$ cat config.mk
export PLATFORM = ihp-sg13g2
export DESIGN_NAME = aes_dom_mul_seq_ctrl
export DESIGN_NICKNAME = d
export VERILOG_FILES = /design/src/rtl/aes_dom_mul_seq_ctrl.sv
export SDC_FILE = /design/constraint.sdc
export NUM_CORES = 1
export LEC_CHECK = 0
export BUFFER_PORTS_ARGS = -buffer_cell sg13g2_buf_2
export CORE_MARGIN = 24
export CORE_UTILIZATION = 25
export DETAILED_ROUTE_END_ITERATION = 16
export SLEW_MARGIN = 0
export SYNTH_ARGS = -nofsm -noshare
export SYNTH_HDL_FRONTEND = slang
export SYNTH_SLANG_ARGS = --single-unit
$ cat constraint.sdc
create_clock -name clk_i -period 3.2 [get_ports clk_i]
set_clock_uncertainty 0.05 [all_clocks]
set_input_delay 0.64 -clock clk_i [delete_from_list [all_inputs] [get_ports clk_i]]
set_output_delay 0.64 -clock clk_i [all_outputs]
set_load 0.02 [all_outputs]
$ cat src/rtl/aes_dom_mul_seq_ctrl.sv
// Sequencing front-end for the first-order DOM-dep GF(2^N) multiplier: operand/randomness
// staging (S1), multiplier enable, pipelined operand copies (S2) and output backpressure.
module aes_dom_mul_seq_ctrl #(
  parameter int unsigned NPower = 4
) (
  input  logic                  clk_i,
  input  logic                  rst_i,

  input  logic                  in_valid_i,
  output logic                  in_ready_o,
  input  logic [NPower-1:0]     a_x_i,
  input  logic [NPower-1:0]     b_x_i,
  input  logic [NPower-1:0]     a_y_i,
  input  logic [NPower-1:0]     b_y_i,

  output logic                  prd_req_o,
  input  logic                  prd_ack_i,
  input  logic [2*NPower-1:0]   prd_i,

  output logic                  mul_we_o,
  output logic [NPower-1:0]     mul_a_x_o,
  output logic [NPower-1:0]     mul_b_x_o,
  output logic [NPower-1:0]     mul_a_y_o,
  output logic [NPower-1:0]     mul_b_y_o,
  output logic [NPower-1:0]     mul_a_x_q_o,
  output logic [NPower-1:0]     mul_b_x_q_o,
  output logic [NPower-1:0]     mul_a_y_q_o,
  output logic [NPower-1:0]     mul_b_y_q_o,
  output logic [NPower-1:0]     mul_z0_o,
  output logic [NPower-1:0]     mul_z1_o,
  input  logic [NPower-1:0]     mul_a_q_i,
  input  logic [NPower-1:0]     mul_b_q_i,

  output logic                  out_valid_o,
  input  logic                  out_ready_i,
  output logic [NPower-1:0]     out_a_q_o,
  output logic [NPower-1:0]     out_b_q_o
);

  typedef enum logic [1:0] {StIdle, StWaitPrd, StReady} state_e;

  state_e st_q, st_d;

  // S1 operand and randomness registers.
  logic [NPower-1:0] a_x_q, a_x_d, b_x_q, b_x_d, a_y_q, a_y_d, b_y_q, b_y_d;
  logic [NPower-1:0] z0_q, z0_d, z1_q, z1_d;

  // S2 pipelined operand copies, aligned with the multiplier's internal registers.
  logic [NPower-1:0] a_x_s2_q, a_x_s2_d, b_x_s2_q, b_x_s2_d;
  logic [NPower-1:0] a_y_s2_q, a_y_s2_d, b_y_s2_q, b_y_s2_d;
  logic              s2_v_q, s2_v_d;

  logic xfer, accept, prd_take, out_hs;

  assign xfer   = (st_q == StReady) && (!s2_v_q || out_ready_i);
  // Gated by reset so the handshake outputs read 0 while reset is held.
  assign in_ready_o = !rst_i && ((st_q == StIdle) || xfer);
  assign prd_req_o  = !rst_i && (st_q == StWaitPrd);
  assign accept   = in_ready_o && in_valid_i;
  assign prd_take = prd_req_o && prd_ack_i;
  assign out_hs   = s2_v_q && out_ready_i;

  assign mul_we_o    = xfer;
  assign mul_a_x_o   = a_x_q;
  assign mul_b_x_o   = b_x_q;
  assign mul_a_y_o   = a_y_q;
  assign mul_b_y_o   = b_y_q;
  assign mul_a_x_q_o = a_x_s2_q;
  assign mul_b_x_q_o = b_x_s2_q;
  assign mul_a_y_q_o = a_y_s2_q;
  assign mul_b_y_q_o = b_y_s2_q;
  assign mul_z0_o    = z0_q;
  assign mul_z1_o    = z1_q;

  assign out_valid_o = s2_v_q;
  assign out_a_q_o   = mul_a_q_i;
  assign out_b_q_o   = mul_b_q_i;

  always_comb begin
    st_d = st_q;
    unique case (st_q)
      StIdle:    if (accept) st_d = StWaitPrd;
      StWaitPrd: if (prd_take) st_d = StReady;
      StReady:   if (xfer) st_d = accept ? StWaitPrd : StIdle;
      default:   st_d = StIdle;
    endcase
  end

  always_comb begin
    a_x_d = a_x_q;
    b_x_d = b_x_q;
    a_y_d = a_y_q;
    b_y_d = b_y_q;
    if (accept) begin
      a_x_d = a_x_i;
      b_x_d = b_x_i;
      a_y_d = a_y_i;
      b_y_d = b_y_i;
    end else if (xfer) begin
      a_x_d = '0;
      b_x_d = '0;
      a_y_d = '0;
      b_y_d = '0;
    end
  end

  // Each randomness pair feeds exactly one enable pulse and is wiped right after.
  always_comb begin
    z0_d = z0_q;
    z1_d = z1_q;
    if (prd_take) begin
      z0_d = prd_i[NPower-1:0];
      z1_d = prd_i[2*NPower-1:NPower];
    end else if (xfer) begin
      z0_d = '0;
      z1_d = '0;
    end
  end

  always_comb begin
    a_x_s2_d = a_x_s2_q;
    b_x_s2_d = b_x_s2_q;
    a_y_s2_d = a_y_s2_q;
    b_y_s2_d = b_y_s2_q;
    s2_v_d   = s2_v_q;
    if (xfer) begin
      a_x_s2_d = a_x_q;
      b_x_s2_d = b_x_q;
      a_y_s2_d = a_y_q;
      b_y_s2_d = b_y_q;
      s2_v_d   = 1'b1;
    end else if (out_hs) begin
      a_x_s2_d = '0;
      b_x_s2_d = '0;
      a_y_s2_d = '0;
      b_y_s2_d = '0;
      s2_v_d   = 1'b0;
    end
  end

  always_ff @(posedge clk_i or posedge rst_i) begin
    if (rst_i) begin
      st_q     <= StIdle;
      a_x_q    <= '0;
      b_x_q    <= '0;
      a_y_q    <= '0;
      b_y_q    <= '0;
      z0_q     <= '0;
      z1_q     <= '0;
      a_x_s2_q <= '0;
      b_x_s2_q <= '0;
      a_y_s2_q <= '0;
      b_y_s2_q <= '0;
      s2_v_q   <= 1'b0;
    end else begin
      st_q     <= st_d;
      a_x_q    <= a_x_d;
      b_x_q    <= b_x_d;
      a_y_q    <= a_y_d;
      b_y_q    <= b_y_d;
      z0_q     <= z0_d;
      z1_q     <= z1_d;
      a_x_s2_q <= a_x_s2_d;
      b_x_s2_q <= b_x_s2_d;
      a_y_s2_q <= a_y_s2_d;
      b_y_s2_q <= b_y_s2_d;
      s2_v_q   <= s2_v_d;
    end
  end

endmodule

$ cat ihp-sg13g2_excerpts/config.mk
# Excerpt of ihp-sg13g2/config.mk
# The design's config.mk overrides what is set with ?=.
export DONT_USE_CELLS += \
sg13g2_lgcp_1 \
sg13g2_sighold \
sg13g2_slgcp_1 \
sg13g2_dfrbp_2
export CORE_MARGIN ?= 17.5
export PLACE_DENSITY ?= 0.65
export MIN_ROUTING_LAYER    ?= Metal2
export MAX_ROUTING_LAYER    ?= Metal5
$ cat ihp-sg13g2_excerpts/tech.lef
# Excerpt of ihp-sg13g2/lef/sg13g2_tech.lef
LAYER Metal1
  TYPE ROUTING ;
  DIRECTION HORIZONTAL ;
  PITCH 0.42 ;
  WIDTH 0.16 ;
END Metal1
LAYER Metal2
  TYPE ROUTING ;
  DIRECTION VERTICAL ;
  PITCH 0.48 ;
  WIDTH 0.20 ;
END Metal2
LAYER Metal3
  TYPE ROUTING ;
  DIRECTION HORIZONTAL ;
  PITCH 0.42 ;
  WIDTH 0.20 ;
END Metal3
LAYER Metal4
  TYPE ROUTING ;
  DIRECTION VERTICAL ;
  PITCH 0.48 ;
  WIDTH 0.20 ;
END Metal4
LAYER Metal5
  TYPE ROUTING ;
  DIRECTION HORIZONTAL ;
  PITCH 0.42 ;
  WIDTH 0.20 ;
END Metal5
# Excerpt of ihp-sg13g2/lef/sg13g2_stdcell.lef
SITE CoreSite
  CLASS CORE ;
  SIZE 0.48 BY 3.78 ;
END CoreSite
$ cat ihp-sg13g2_excerpts/setRC.tcl
# Excerpt of ihp-sg13g2/setRC.tcl
# kohm/um and pF/um, for estimates until the routed wires are extracted.
set_layer_rc -layer Metal2 -resistance 2.53519E-03 -capacitance 1.69121E-04
set_layer_rc -layer Metal3 -resistance 1.54329E-03 -capacitance 1.82832E-04
set_layer_rc -layer Metal4 -resistance 6.31424E-04 -capacitance 1.66454E-04
set_layer_rc -layer Metal5 -resistance 6.84051E-04 -capacitance 8.57431E-05
set_wire_rc -signal -resistance 2.07259E-03 -capacitance 1.73072E-04
set_wire_rc -clock -resistance 2.48603E-03 -capacitance 1.44812E-04
$ cat ihp-sg13g2_excerpts/cells.lib
/* An excerpt, not the whole library; the values are those that the flow read. Cells: for some kinds
   of gate, the type with the most total area after synthesis of run 1. It also covers part of the
   worst setup path after synthesis of run 1. Delay tables are given for some arcs of that path, cut
   to the rows and columns near its slews and loads. Further tables are examples, with their first
   few index points only. Everything else is left out. */
/* ihp-sg13g2/lib/sg13g2_stdcell_typ_1p20V_25C.lib */
library (sg13g2_stdcell_typ_1p20V_25C) {
  delay_model : table_lookup;
  capacitive_load_unit (1,pf);
  leakage_power_unit : "1pW";
  time_unit : "1ns";
  voltage_unit : "1V";
  nom_temperature : 25;
  nom_voltage : 1.2;
  operating_conditions (sg13g2_stdcell_typ_1p20V_25C) {
    process : 1;
    temperature : 25;
    voltage : 1.2;
  }
  power_lut_template (POWER_7x7ds1) {
    variable_1 : input_transition_time;
    variable_2 : total_output_net_capacitance;
  }
  lu_table_template (TIMING_DELAY_7x7ds1) {
    variable_1 : input_net_transition;
    variable_2 : total_output_net_capacitance;
  }
  power_lut_template (passive_POWER_7x1ds1) {
    variable_1 : input_transition_time;
  }
  cell (sg13g2_a21oi_1) {
    area : 9.072;
    cell_leakage_power : 114.477;
    pin (Y) {
      direction : "output";
      function : "!((A1*A2)+B1)";
      max_capacitance : 0.3;
    }
    pin (A1) {
      direction : "input";
      capacitance : 0.00301392;
      rise_capacitance : 0.00298592;
      fall_capacitance : 0.00304192;
    }
    pin (A2) {
      direction : "input";
      capacitance : 0.00304949;
      rise_capacitance : 0.00309582;
      fall_capacitance : 0.00300316;
    }
    pin (B1) {
      direction : "input";
      capacitance : 0.00287829;
      rise_capacitance : 0.0029488;
      fall_capacitance : 0.00280779;
    }
  }
  cell (sg13g2_and2_1) {
    area : 9.072;
    pin (X) {
      direction : "output";
      function : "(A*B)";
      max_capacitance : 0.3;
      timing () {
        related_pin : "A";
        timing_sense : positive_unate;
        timing_type : combinational;
        cell_rise (TIMING_DELAY_7x7ds1) {
          index_1 ("0.6408, 1.263");
          index_2 ("0.001, 0.0234");
          values ( \
            "0.189275, 0.270038", \
            "0.24278, 0.336912" \
          );
        }
      }
    }
    pin (A) {
      direction : "input";
      capacitance : 0.00254256;
      rise_capacitance : 0.00254437;
      fall_capacitance : 0.00254074;
    }
    pin (B) {
      direction : "input";
      capacitance : 0.00253612;
      rise_capacitance : 0.0025895;
      fall_capacitance : 0.00248274;
    }
  }
  cell (sg13g2_dfrbpq_1) {
    area : 48.9888;
    cell_leakage_power : 510.516;
    pin (Q) {
      direction : "output";
      function : "IQ";
      max_capacitance : 0.3;
    }
    pin (CLK) {
      direction : "input";
      capacitance : 0.00276968;
      rise_capacitance : 0.00296935;
      fall_capacitance : 0.00253673;
      internal_power () {
        rise_power (passive_POWER_7x1ds1) {
          index_1 ("0.0186, 0.0966");
          values ( \
            "0.0110468, 0.0106605" \
          );
        }
      }
    }
    pin (D) {
      direction : "input";
      capacitance : 0.00141962;
      rise_capacitance : 0.00140953;
      fall_capacitance : 0.00142972;
    }
    pin (RESET_B) {
      direction : "input";
      capacitance : 0.00508666;
      rise_capacitance : 0.00509659;
      fall_capacitance : 0.00507838;
    }
    ff (IQ,IQN) {
      clear : "RESET_B'";
      clocked_on : "CLK";
      next_state : "D";
    }
  }
  cell (sg13g2_inv_1) {
    area : 5.4432;
    cell_leakage_power : 63.0032;
    pin (Y) {
      direction : "output";
      function : "!(A)";
      max_capacitance : 0.3;
      timing () {
        related_pin : "A";
        timing_sense : negative_unate;
        timing_type : combinational;
        cell_rise (TIMING_DELAY_7x7ds1) {
          index_1 ("0.0186, 0.0966");
          index_2 ("0.108, 0.18, 0.3");
          values ( \
            "0.318905, 0.518173, 0.849492", \
            "0.363448, 0.563548, 0.894211" \
          );
        }
      }
    }
    pin (A) {
      direction : "input";
      capacitance : 0.00286745;
      rise_capacitance : 0.0029192;
      fall_capacitance : 0.00281571;
    }
  }
  cell (sg13g2_mux2_1) {
    area : 18.144;
    cell_leakage_power : 246.339;
    pin (X) {
      direction : "output";
      function : "(!S*A0)+(S*A1)";
      max_capacitance : 0.3;
      internal_power () {
        related_pin : "S";
        rise_power (POWER_7x7ds1) {
          index_1 ("0.0186, 0.0966");
          index_2 ("0.001, 0.0234");
          values ( \
            "0.00907677, 0.00945737", \
            "0.00898543, 0.00934673" \
          );
        }
      }
    }
    pin (A0) {
      direction : "input";
      capacitance : 0.00278055;
      rise_capacitance : 0.00282301;
      fall_capacitance : 0.00273808;
    }
    pin (A1) {
      direction : "input";
      capacitance : 0.00288461;
      rise_capacitance : 0.0029269;
      fall_capacitance : 0.00284232;
    }
    pin (S) {
      direction : "input";
      capacitance : 0.00505031;
      rise_capacitance : 0.00509659;
      fall_capacitance : 0.00500403;
    }
  }
  cell (sg13g2_o21ai_1) {
    area : 9.072;
    cell_leakage_power : 126.64;
    pin (Y) {
      direction : "output";
      function : "!((A1+A2)*B1)";
      max_capacitance : 0.3;
    }
    pin (A1) {
      direction : "input";
      capacitance : 0.00337155;
      rise_capacitance : 0.00346418;
      fall_capacitance : 0.00327892;
    }
    pin (A2) {
      direction : "input";
      capacitance : 0.0033406;
      rise_capacitance : 0.00352754;
      fall_capacitance : 0.00315366;
    }
    pin (B1) {
      direction : "input";
      capacitance : 0.00320963;
      rise_capacitance : 0.00329962;
      fall_capacitance : 0.00311964;
    }
  }
}
---- Yosys cells after proc, flatten, opt, wreduce, memory -nomap -nowiden ----
Cells that the tools add are included.
storage, ports and cells
  flip-flop bits (word level) ............. 43
  bits in latches ......................... 0
  memory bits (writable) .................. 0
  bits in read-only memories .............. 0
  output and inout port bits .............. 52
  word-level logic and storage cells ...... 51
  memories kept ........................... 0
cells by class
  add/sub/neg operators ................... 0
  $mul .................................... 0
  divide/modulo/power cells ............... 0
  $lt $le $gt $ge ......................... 0
  equal/unequal tests ..................... 5
  shift-type cells ........................ 0
  muxes and demuxes ....................... 19
  bitwise gates (word level) .............. 0
  reductions and logical operators ........ 15
operators with widths
  kind                                                             number
  4-bit 2-to-1 mux                                                 12
  1-bit logical AND                                                6
  2-bit 2-to-1 mux                                                 3
  2-bit inequality test, second input constant                     3
  2-bit one-hot mux with 3 select lines                            1
  2-bit nonzero test                                               3
  1-bit 2-to-1 mux                                                 3
  3-bit AND reduction                                              1
  2-bit by 1-bit == test with 1-bit output, second input constant  1
  2-bit == test, second input constant                             1
  1-bit zero test                                                  2
  2-bit zero test                                                  1
  1-bit logical OR                                                 2

---- Depth between registers and ports, before layout ----
Gate-level depths: netlist of run 1.
  depth after elaboration ................. 9
  mapped depth ............................ 5

---- Worst setup path before layout of run 1 ----
Ideal clock, no wire load.
  path kind ............................... input to output
  start point ............................. in rst_i
  end point ............................... out prd_req_o
  arrival time ............................ 1547 ps
  setup slack ............................. 963 ps
  stages on the path ...................... 2
  path through ............................ inv_1 > and2_1
on the way
  cells in the longest elaborated chain, start to end .. 2
RTL lines
  element                    line  RTL
  start, declared            7     input logic rst_i,
  1-bit zero test (no line)  -
  1-bit logical AND          58    assign prd_req_o = !rst_i && (st_q == StWaitPrd);
  end, declared              16    output logic prd_req_o,
No other way between the ends.

---- Worst setup path in the final report of run 1 ----
  start point ............................. in out_ready_i
  end point ............................... out mul_we_o
on the way
  cells in the longest elaborated chain, start to end .. 2
RTL lines
  element            line  RTL
  start, declared    35    input logic out_ready_i,
  1-bit logical OR   55    assign xfer = (st_q == StReady) && (!s2_v_q || out_ready_i);
  1-bit logical AND  55
  end, declared      20    output logic mul_we_o,
No other way between the ends.

---- Use of the excerpt's cells after synthesis of run 1 ----
cells by type
  library cell                   number  area (µm²)
  dfrbpq_1                       43      2106.5
  mux2_1                         24      435.5
  inv_1                          41      223.2
  a21oi_1                        24      217.7
  o21ai_1                        19      172.4
  and2_1                         3       27.2
  types not in the excerpt (11)  52      493.5
  total                          206     3675.9

---- Cell delays on the worst setup path before layout of run 1 ----
Ideal clock, no wire load.
start of the path
  path kind ............................... input to output
  input arrival ........................... 0.6400 ns
arcs
  library cell  arc     transitions   input slew (ns)  fanout  load (pF)  arc delay (ns)  arrival at the output (ns)
  inv_1         A -> Y  fall -> rise  0.0000           44      0.2217     0.6225          1.2625
  and2_1        A -> X  rise -> rise  0.8970           1       0.0200     0.2845          1.5470
end of the path
  arrival time ............................ 1.5470 ns
  required time ........................... 2.5100 ns
  setup slack ............................. 0.9630 ns

==> impl_metrics.py, run 1 <==
metrics = {
    "setup_path": {
        "cp_data_arrival_time_ns": 1.10,
        "cp-start-kind": "input port",
        "cp-startpoint": "out_ready_i",
        "critPathSlowestCell": "nand2b_1",
        "endpoint_kind": "primary output",
        "cp_top_family": "simple AND/OR/NAND/NOR gates",
        "required_ns": 2.51,
        "cp_slowest_stage_delay_ns": 0.16,
        "r2r_cells": 5,
        "rr_startpoint": "st_q[1]",
        "crit_end": "mul_we_o",
        "cp_max_fo": 5,
        "r2r_slack_ns": 1.81,
        "worstSetupPathType": "in -> out",
        "path_depth": 4,
        "critPathBufInv": 2,
        "cp_cell_sequence": "buf_2 -> nand2b_1 -> and2_1 -> buf_2",
        "cp_common_cell": "buf_2",
        "r2r-end": "mul_a_y_o[1]",
    },
    "sta": {
        "hold_viol": 0,
        "rsz0062_at_grt": "false",
        "clock.fmax_mhz": 559.8,
        "drv_fanout": 0,
        "setup_ws_ns": 1.414,
        "finalMaxSlewViolations": 0,
        "finalSetupTns_ns": 0,
        "relSlewSlack_pct": 86.36,
        "worst_pin_slew_ns": 0.3421,
        "fin_crit_sh_pct": 55.82,
        "finalSetupViolations": 0,
        "fin_crit_ns": 1.786,
    },
    "yosys": {
        "synth.avg_cell_area_um2": 17.84,
        "syn-num-nets": 243,
        "syn_inst": 206,
        "yosysSeqAreaShare_pct": 57.31,
        "yosys.area.top_type": "dfrbpq_1",
        "synth_area_leaders": "dfrbpq_1 (57%), mux2_1 (12%), inv_1 (6.1%), a21oi_1 (5.9%), o21ai_1 (4.7%)",
        "yosysTopAreaCellShare_pct": 57.31,
        "synth_cell_types": 17,
        "synth_flop_cell": "dfrbpq_1",
        "ys_ff_latch": 43,
        "syn-cell-area_mm2": 0.003676,
        "ys.warnings.count": 1,
    },
    "final_layout": {
        "syn2layout_area_growth_pct": 20.24,
        "fin_util_pct": 31.18,
        "antenna_cells": 0,
        "layout-drive-gt1-share_pct": 28.18,
        "fin_nets": 325,
        "stdcell_count": 291,
        "design_area_mm2": 0.004420,
    },
    "die": {
        "num_rows": 31,
        "dieArea_mm2": 0.02865,
        "die_w_um": 169.3,
        "io_pins": 89,
        "core_mm2": 0.01417,
        "initial_core_util_pct": 25.93,
        "nWellTaps": 0,
        "die_y_um": 169.3,
    },
    "clock_network": {
        "clock_path_buffers": 2,
        "numCtsBuffers": 9,
        "htreeDepth": 3,
        "path_clk_slew_ns": 0.04,
        "hold_buffers": 0,
        "cts_setup_buffers": 0,
        "root_buffer": "buf_4",
        "cts_tree": "done",
        "clk_latency_ns": 0.22,
        "cts.sinks": 43,
        "cts_resized": 0,
    },
    "grt": {
        "grt_pass1_wl_um": 12000,
        "grt-ovfl-total": 0,
        "grt_antenna_before_repair": 0,
        "grt_max_degree": 9,
        "grt_pass1_vias": 1731,
        "grt_use_total_pct": 3.900,
    },
    "placement": {
        "gp_congestion": 0.5218,
        "dp.cells": 277,
        "dp_hpwl_um": 6667,
        "pre_cts_slack_ns": 1.406,
        "portBuffers": 72,
        "place_area_mm2": 0.004262,
    },
    "detailed_routing": {
        "drc_errors": 0,
        "routed_via_density": 5.316,
        "dr_total_vias": 1547,
        "ant_nets": 0,
        "routed_wl_um": 8141,
        "wl_per_cell_um": 27.98,
        "first_pass_iters": 4,
        "drt_iter0_markers": 57,
    },
    "job": {
        "cap_violations": 0,
    },
    "power": {
        "irDropWorstVdd_uv": 4862,
        "powerDensity_mw_per_mm2": 471.9,
        "leakage_uw": 0.6259,
    },
    "worst_hold_path": {
        "hp-class": "reg -> reg",
    },
    "run_status": {
        "status": "finished, final reports clean",
    },
}
stage by stage:
stage          total power (uW)  hold slack, ns
2_1_floorplan              1607          0.2436
3_3_place_gp               1879          0.2366
3_5_place_dp               1893          0.2355
4_1_cts                    2126          0.2479
5_1_grt                    2222          0.2567
6_report                   2086          0.2478
layout by cell type (no fill, tap or decap), drive strengths merged:
cell type,n
nand2b,4
dfrbpq,43
nor2b,2
nand3,18
nor2,1
buf,103
o21ai,19
mux2,24
a21oi,24
nand2,2
a22oi,1
inv,46
and2,3
nand3b,1
flip-flops by register name (all words and copies together), names as in the netlist:
name	count
mul_a_y_o	4
mul_b_y_q_o	4
mul_b_y_o	4
mul_b_x_o	4
mul_z0_o	4
mul_b_x_q_o	4
mul_a_x_o	4
mul_a_x_q_o	4
out_valid_o	1
st_q	2
mul_z1_o	4
mul_a_y_q_o	4
metal layers:
metal,global-route usage (%),wire length (um),vias to the layer above
Metal1,-,-,858
Metal2,9.783,4497,679
Metal3,6.204,3612,10
Metal4,0,31,0
Metal5,0,0,-
power by group:
part	switching (uW)	internal [uW]	total (uW)
Clock	120	108	228
Combinational	379	302	682
Sequential	94.4	1080	1180
Total	593	1490	2090
cells in the mapped netlist (3+ instances only):
cell type and number:
o21ai_1 19, buf_2 11, a21oi_1 24, nand2b_1 4, mux2_1 24, buf_1 9
and2_1 3, inv_1 41, nand3_1 18, dfrbpq_1 43
kinds of logic (layout without fill, tap and decap cells):
logic type / Yosys count / count (layout) / share of synthesized area, %
buffers and inverters: 64 / 149 / 12.24
AO/OA/AOI/OAI: 44 / 44 / 10.91
flip-flops: 43 / 43 / 57.31
AND/OR/NAND/NOR: 31 / 31 / 7.700
multiplexers: 24 / 24 / 11.85
cell type report:
type / count / area, um^2
clock inverters: 5 / 27.22
fillers: 958 / 9754
inverters: 41 / 223.2
repair buffers: 94 / 812.9
multi-input cells: 99 / 1119
clock buffers: 9 / 130.6
flip-flops and latches: 43 / 2107
worst reg2reg max path, stage delays in order, from the launching register on:
cell	delay [ns]
dfrbpq_1	0.23
nor2b_1	0.34
buf_1	0.24
buf_1	0.20
a21oi_1	0.10
mux2_1	0.12
worst min-delay path by stage:
stage                  from              to  slack, ns  cells after the start
3_3_place_gp   mul_a_x_o[1]  mul_a_x_q_o[1]       0.24                      2
2_1_floorplan       st_q[1]         st_q[0]       0.24                      1
5_1_grt        mul_a_x_o[1]  mul_a_x_q_o[1]       0.26                      2
3_5_place_dp   mul_a_y_o[3]  mul_a_y_q_o[3]       0.24                      2
6_report       mul_a_y_o[3]  mul_a_y_q_o[3]       0.25                      2
4_1_cts        mul_a_y_o[3]  mul_a_y_q_o[3]       0.25                      2
Note: power is estimated with default switching activity, not from simulation.
==> inputs of run 2 (changes only) <==
--- a/config.mk
+++ b/config.mk
@@ -5,6 +5,7 @@
 export SDC_FILE = /design/constraint.sdc
 export NUM_CORES = 1
 export LEC_CHECK = 0
+export ABC_AREA = 1
 export BUFFER_PORTS_ARGS = -buffer_cell sg13g2_buf_2
 export CORE_MARGIN = 24
 export CORE_UTILIZATION = 25
==> constraint.sdc (replaced) <==
create_clock -name clk_i -period 1.5 [get_ports clk_i]
set_clock_uncertainty 0.05 [all_clocks]
set_input_delay 0.3 -clock clk_i [delete_from_list [all_inputs] [get_ports clk_i]]
set_output_delay 0.3 -clock clk_i [all_outputs]
set_load 0.02 [all_outputs]
==> impl_metrics.py, run 2 <==
metrics = {
    "run_status": {
        "status": "finished, final reports clean",
    },
    "clock_network": {
        "cts_setup_buffers": 0,
        "clock_path_buffers": 2,
        "root_buffer": "buf_4",
        "htreeDepth": 3,
        "hold_buffers": 0,
        "numCtsBuffers": 9,
        "clk_latency_ns": 0.23,
        "cts.sinks": 43,
        "cts_tree": "done",
        "path_clk_slew_ns": 0.04,
        "cts_resized": 0,
    },
    "sta": {
        "setup_ws_ns": 0.2576,
        "rsz0062_at_grt": "false",
        "clock.fmax_mhz": 804.9,
        "worst_pin_slew_ns": 0.3230,
        "fin_crit_sh_pct": 82.83,
        "finalSetupViolations": 0,
        "fin_crit_ns": 1.242,
        "drv_fanout": 0,
        "finalSetupTns_ns": 0,
        "finalMaxSlewViolations": 0,
        "relSlewSlack_pct": 87.12,
        "hold_viol": 0,
    },
    "die": {
        "die_w_um": 161.7,
        "core_mm2": 0.01242,
        "nWellTaps": 0,
        "dieArea_mm2": 0.02616,
        "num_rows": 29,
        "die_y_um": 161.7,
        "initial_core_util_pct": 26.04,
        "io_pins": 89,
    },
    "setup_path": {
        "cp_cell_sequence": "inv_1 -> nor2_2 -> nand2_2 -> a21oi_1 -> buf_2",
        "rr_startpoint": "st_q[1]",
        "r2r-end": "mul_a_y_o[2]",
        "critPathSlowestCell": "dfrbpq_1",
        "required_ns": 1.15,
        "cp_data_arrival_time_ns": 0.89,
        "endpoint_kind": "primary output",
        "worstSetupPathType": "reg -> out",
        "cp-start-kind": "flip-flop",
        "cp_slowest_stage_delay_ns": 0.21,
        "r2r_slack_ns": 0.27,
        "r2r_cells": 9,
        "cp_max_fo": 7,
    },
    "grt": {
        "grt_use_total_pct": 4.205,
        "grt_pass1_wl_um": 11460,
        "grt_pass1_vias": 1555,
        "grt-ovfl-total": 0,
        "grt_antenna_before_repair": 0,
        "grt_max_degree": 9,
    },
    "yosys": {
        "ys.warnings.count": 1,
        "synth_commonest_cells": "nand2_1 (49), dfrbpq_1 (43), o21ai_1 (41), inv_1 (30), buf_1 (11)",
        "synth.most_common_cell": "nand2_1",
        "syn_inst": 188,
        "synth.avg_cell_area_um2": 17.20,
        "syn-cell-area_mm2": 0.003233,
        "synth_cell_types": 16,
        "synth_flop_cell": "dfrbpq_1",
        "yosys.area.top_type": "dfrbpq_1",
        "yosysSeqAreaShare_pct": 65.15,
        "yosysTopAreaCellShare_pct": 65.15,
        "syn-num-nets": 225,
        "ys_ff_latch": 43,
        "synth_area_leaders": "dfrbpq_1 (65%), o21ai_1 (12%), nand2_1 (11%), inv_1 (5.1%), buf_1 (2.5%)",
    },
    "detailed_routing": {
        "dr_total_vias": 1405,
        "wl_per_cell_um": 28.69,
        "routed_wl_um": 7918,
        "first_pass_iters": 3,
        "ant_nets": 0,
        "drc_errors": 0,
        "routed_via_density": 5.091,
        "drt_iter0_markers": 31,
    },
    "final_layout": {
        "layout_commonest_cell": "buf_2",
        "most-common-layout-cells": "buf_2 (72), nand2_1 (49), dfrbpq_1 (43), o21ai_1 (41), inv_1 (34)",
        "syn2layout_area_growth_pct": 24.52,
        "antenna_cells": 0,
        "fin_nets": 310,
        "nFillCells": 853,
        "layout-drive-gt1-share_pct": 31.16,
    },
    "worst_hold_path": {
        "hp-class": "in -> reg",
        "min-delay-start": "a_x_i[1]",
        "holdPathStages": 3,
        "min_to": "mul_a_x_o[1]",
    },
    "placement": {
        "gp_congestion": 0.5250,
        "dp_hpwl_um": 6434,
        "portBuffers": 72,
        "pre_cts_slack_ns": 0.1187,
    },
    "power": {
        "powerDensity_mw_per_mm2": 1006,
        "irDropWorstVdd_uv": 6743,
        "leakage_uw": 0.5385,
    },
    "job": {
        "cap_violations": 0,
    },
}
run 2: cell count changes after synthesis, sizes merged, moves of 2 or more:
cell and change:
inv -10, nand2 +49, nor2 +2, o21ai +22
nand3 -17, and2 -2, mux2 -24, nor2b -2
a21oi -23, buf -9, nand2b -3
run 2: stage by stage:
step | utilization (%) | instance area [um^2] | hold WS [ns] | power (uW) | std cells
detailed placement | 31.15 | 3868 | 0.2314 | 3622 | 262
floorplan | - | 3235 | 0.2352 | 3065 | 188
CTS | 32.42 | 4026 | 0.1666 | 4121 | 276
global route | 32.42 | 4026 | 0.1521 | 4293 | 276
global placement | 31.15 | 3868 | 0.2277 | 3593 | 262
finish | 32.42 | 4026 | 0.1840 | 4051 | 276
run 2: final cells by class:
type                            instances  area (um^2)  area share [%]
Clock inverter                          5        27.22          0.6760
Sequential cell                        43         2107           52.32
Timing Repair Buffer                   88        769.3           19.11
Multi-Input combinational cell        100        820.1           20.37
Inverter                               31        172.4           4.281
Clock buffer                            9        130.6           3.245
run 2: worst max path at each step:
stage / from / endpoint / slack [ns] / cells past startpoint
global placement: out_ready_i / mul_b_y_o[2] / 0.19 / 10
floorplan: rst_i / mul_a_x_o[0] / 0.13 / 6
global route: st_q[1] / mul_a_y_o[3] / 0.09 / 9
detailed placement: out_ready_i / mul_b_y_o[1] / 0.12 / 10
finish: st_q[1] / in_ready_o / 0.26 / 5
CTS: st_q[1] / in_ready_o / 0.22 / 5
run 2: cell families (layout without fill, tap and decap cells):
logic type | after synthesis | in the layout | synth area share (%)
and+or+nand+nor | 58 | 58 | 13.58
buffers and inverters | 45 | 133 | 9.484
DFF | 43 | 43 | 65.15
AOI/OAI and AO/OA | 42 | 42 | 11.78
run 2: worst max-delay path, delay by kind of cell (launching register included):
kind                   cells  cell delay, ns
AOI/OAI and AO/OA          1            0.09
buffers and inverters      2            0.18
DFF                        1            0.21
and+or+nand+nor            2            0.19
run 2: routing by layer:
metal / vias up / routed length (um) / GRT usage, %
Metal4: 0 / 3 / 0
Metal3: 2 / 3801 / 7.170
Metal2: 620 / 4113 / 9.934
Metal5: - / 0 / 0
Metal1: 783 / - / -
run 2: report_power, final:
part | internal [uW] | total, uW | switching (uW)
Clock | 230 | 493 | 262
Combinational | 433 | 1180 | 742
Sequential | 2230 | 2380 | 151
==> inputs of run 3 (changes only) <==
==> constraint.sdc (replaced) <==
create_clock -name clk_i -period 1.21 [get_ports clk_i]
set_clock_uncertainty 0.05 [all_clocks]
set_input_delay 0.242 -clock clk_i [delete_from_list [all_inputs] [get_ports clk_i]]
set_output_delay 0.242 -clock clk_i [all_outputs]
set_load 0.02 [all_outputs]
==> impl_metrics.py, run 3 (synthesis results as in run 2) <==
metrics = {
    "setup_path": {
        "worstSetupPathType": "reg -> out",
        "cp_data_arrival_time_ns": 0.86,
        "cp-start-kind": "flip-flop",
        "cp_max_fo": 6,
        "endpoint_kind": "primary output",
        "required_ns": 0.92,
    },
    "clock_network": {
        "path_clk_slew_ns": 0.04,
        "root_buffer": "buf_4",
        "numCtsBuffers": 9,
        "cts.sinks": 43,
        "clock_path_buffers": 2,
        "hold_buffers": 0,
        "cts_tree": "done",
        "htreeDepth": 3,
        "clk_latency_ns": 0.22,
    },
    "final_layout": {
        "design_area_mm2": 0.004151,
        "layout-drive-gt1-share_pct": 33.57,
        "fin_util_pct": 33.43,
        "layout_commonest_cell": "buf_2",
        "syn2layout_area_growth_pct": 28.40,
        "most-common-layout-cells": "buf_2 (72), nand2_1 (49), dfrbpq_1 (42), o21ai_1 (41), inv_1 (33)",
        "antenna_cells": 0,
        "fin_nets": 317,
        "nFillCells": 837,
    },
    "sta": {
        "hold_viol": 0,
        "finalSetupTns_ns": 0,
        "relSlewSlack_pct": 88.03,
        "drv_fanout": 0,
        "finalMaxSlewViolations": 0,
        "fin_crit_ns": 1.148,
        "clock.fmax_mhz": 870.9,
        "worst_pin_slew_ns": 0.3002,
        "finalSetupViolations": 0,
        "fin_crit_sh_pct": 94.89,
        "rsz0062_at_grt": "true",
    },
    "die": {
        "die_y_um": 161.7,
        "dieArea_mm2": 0.02616,
        "initial_core_util_pct": 26.04,
        "io_pins": 89,
        "die_w_um": 161.7,
        "core_mm2": 0.01242,
        "num_rows": 29,
        "nWellTaps": 0,
    },
    "detailed_routing": {
        "dr_total_vias": 1427,
        "drc_errors": 0,
        "routed_wl_um": 7612,
        "routed_via_density": 5.042,
        "first_pass_iters": 4,
        "drt_iter0_markers": 43,
        "wl_per_cell_um": 26.90,
        "ant_nets": 0,
    },
    "grt": {
        "grt_use_total_pct": 4.023,
        "grt-ovfl-total": 0,
        "grt_pass1_wl_um": 11160,
        "grt_pass1_vias": 1610,
        "grt_antenna_before_repair": 0,
        "grt_max_degree": 9,
    },
    "worst_hold_path": {
        "hp-class": "in -> reg",
    },
    "job": {
        "cap_violations": 0,
    },
    "power": {
        "irDropWorstVdd_uv": 8920,
        "leakage_uw": 0.5335,
        "powerDensity_mw_per_mm2": 1223,
    },
    "run_status": {
        "status": "finished, final reports clean",
    },
    "placement": {
        "place_area_mm2": 0.003941,
        "gp_congestion": 0.5196,
        "dp_hpwl_um": 6236,
        "portBuffers": 72,
    },
}
-- run 3: cell count changes in the layout (fill, tap and decap cells not counted), sizes merged --
cell / before / now
buf: 97 / 104
-- run 3: layer usage --
metal	up-vias	track usage (%)	wire length, um
Metal3	8	6.889	3547
Metal4	0	0.01731	18
Metal2	616	9.450	4045
Metal1	803	-	-
Metal5	-	0	0
-- run 3: stage by stage --
stage	total power, uW	instances	setup slack [ns]	hold slack, ns
after floorplan	3799	188	0.02952	0.2352
after global placement	4506	265	0.1111	0.2269
after detailed placement	4536	265	0.07044	0.2317
after CTS	5142	280	0.02303	0.1120
after global routing	5405	283	-0.01155	0.1065
final	5077	283	0.06179	0.1278
-- run 3: final timing paths --
path | slack (ns) | end | from | cells past startpoint
min | 0.13 | mul_a_x_o[1] | a_x_i[1] | 3
max | 0.06 | in_ready_o | st_q[1] | 5
min in group asynchronous | 0.20 | st_q[1] | rst_i | 2
max reg2reg | 0.11 | mul_a_y_o[0] | st_q[1] | 9
min reg2reg | 0.24 | mul_a_x_q_o[1] | mul_a_x_q_o[1] | 2
max in group asynchronous | 0.38 | mul_a_y_o[0] | rst_i | 4
-- run 3: worst max-delay path, cell delays in order, from the launching register on --
cell and delay [ns]:
dfrbpq_2 0.20, inv_2 0.04, nor2_2 0.08, nand2_2 0.11, a21oi_2 0.11, buf_8 0.09
-- run 3: final cells by class --
type | count | area [um^2] | area share [%]
Timing Repair Buffer | 95 | 881.8 | 21.24
Sequential cell | 43 | 2108 | 50.79
Inverter | 31 | 177.8 | 4.283
Clock inverter | 5 | 27.22 | 0.6556
Multi-Input combinational cell | 100 | 825.6 | 19.89
Clock buffer | 9 | 130.6 | 3.147
-- run 3: power by group --
part	total (uW)	switching, uW	internal [uW]
sequential	2960	190	2770
combinational	1520	932	591
clock	594	309	285
-- run 3: repair_timing --
action,4_1_cts,5_1_grt
hold endpoints to repair,0,0
setup buffers,2,3
pin swaps,1,3
gates resized for setup,0,4
setup endpoints to repair,1,10
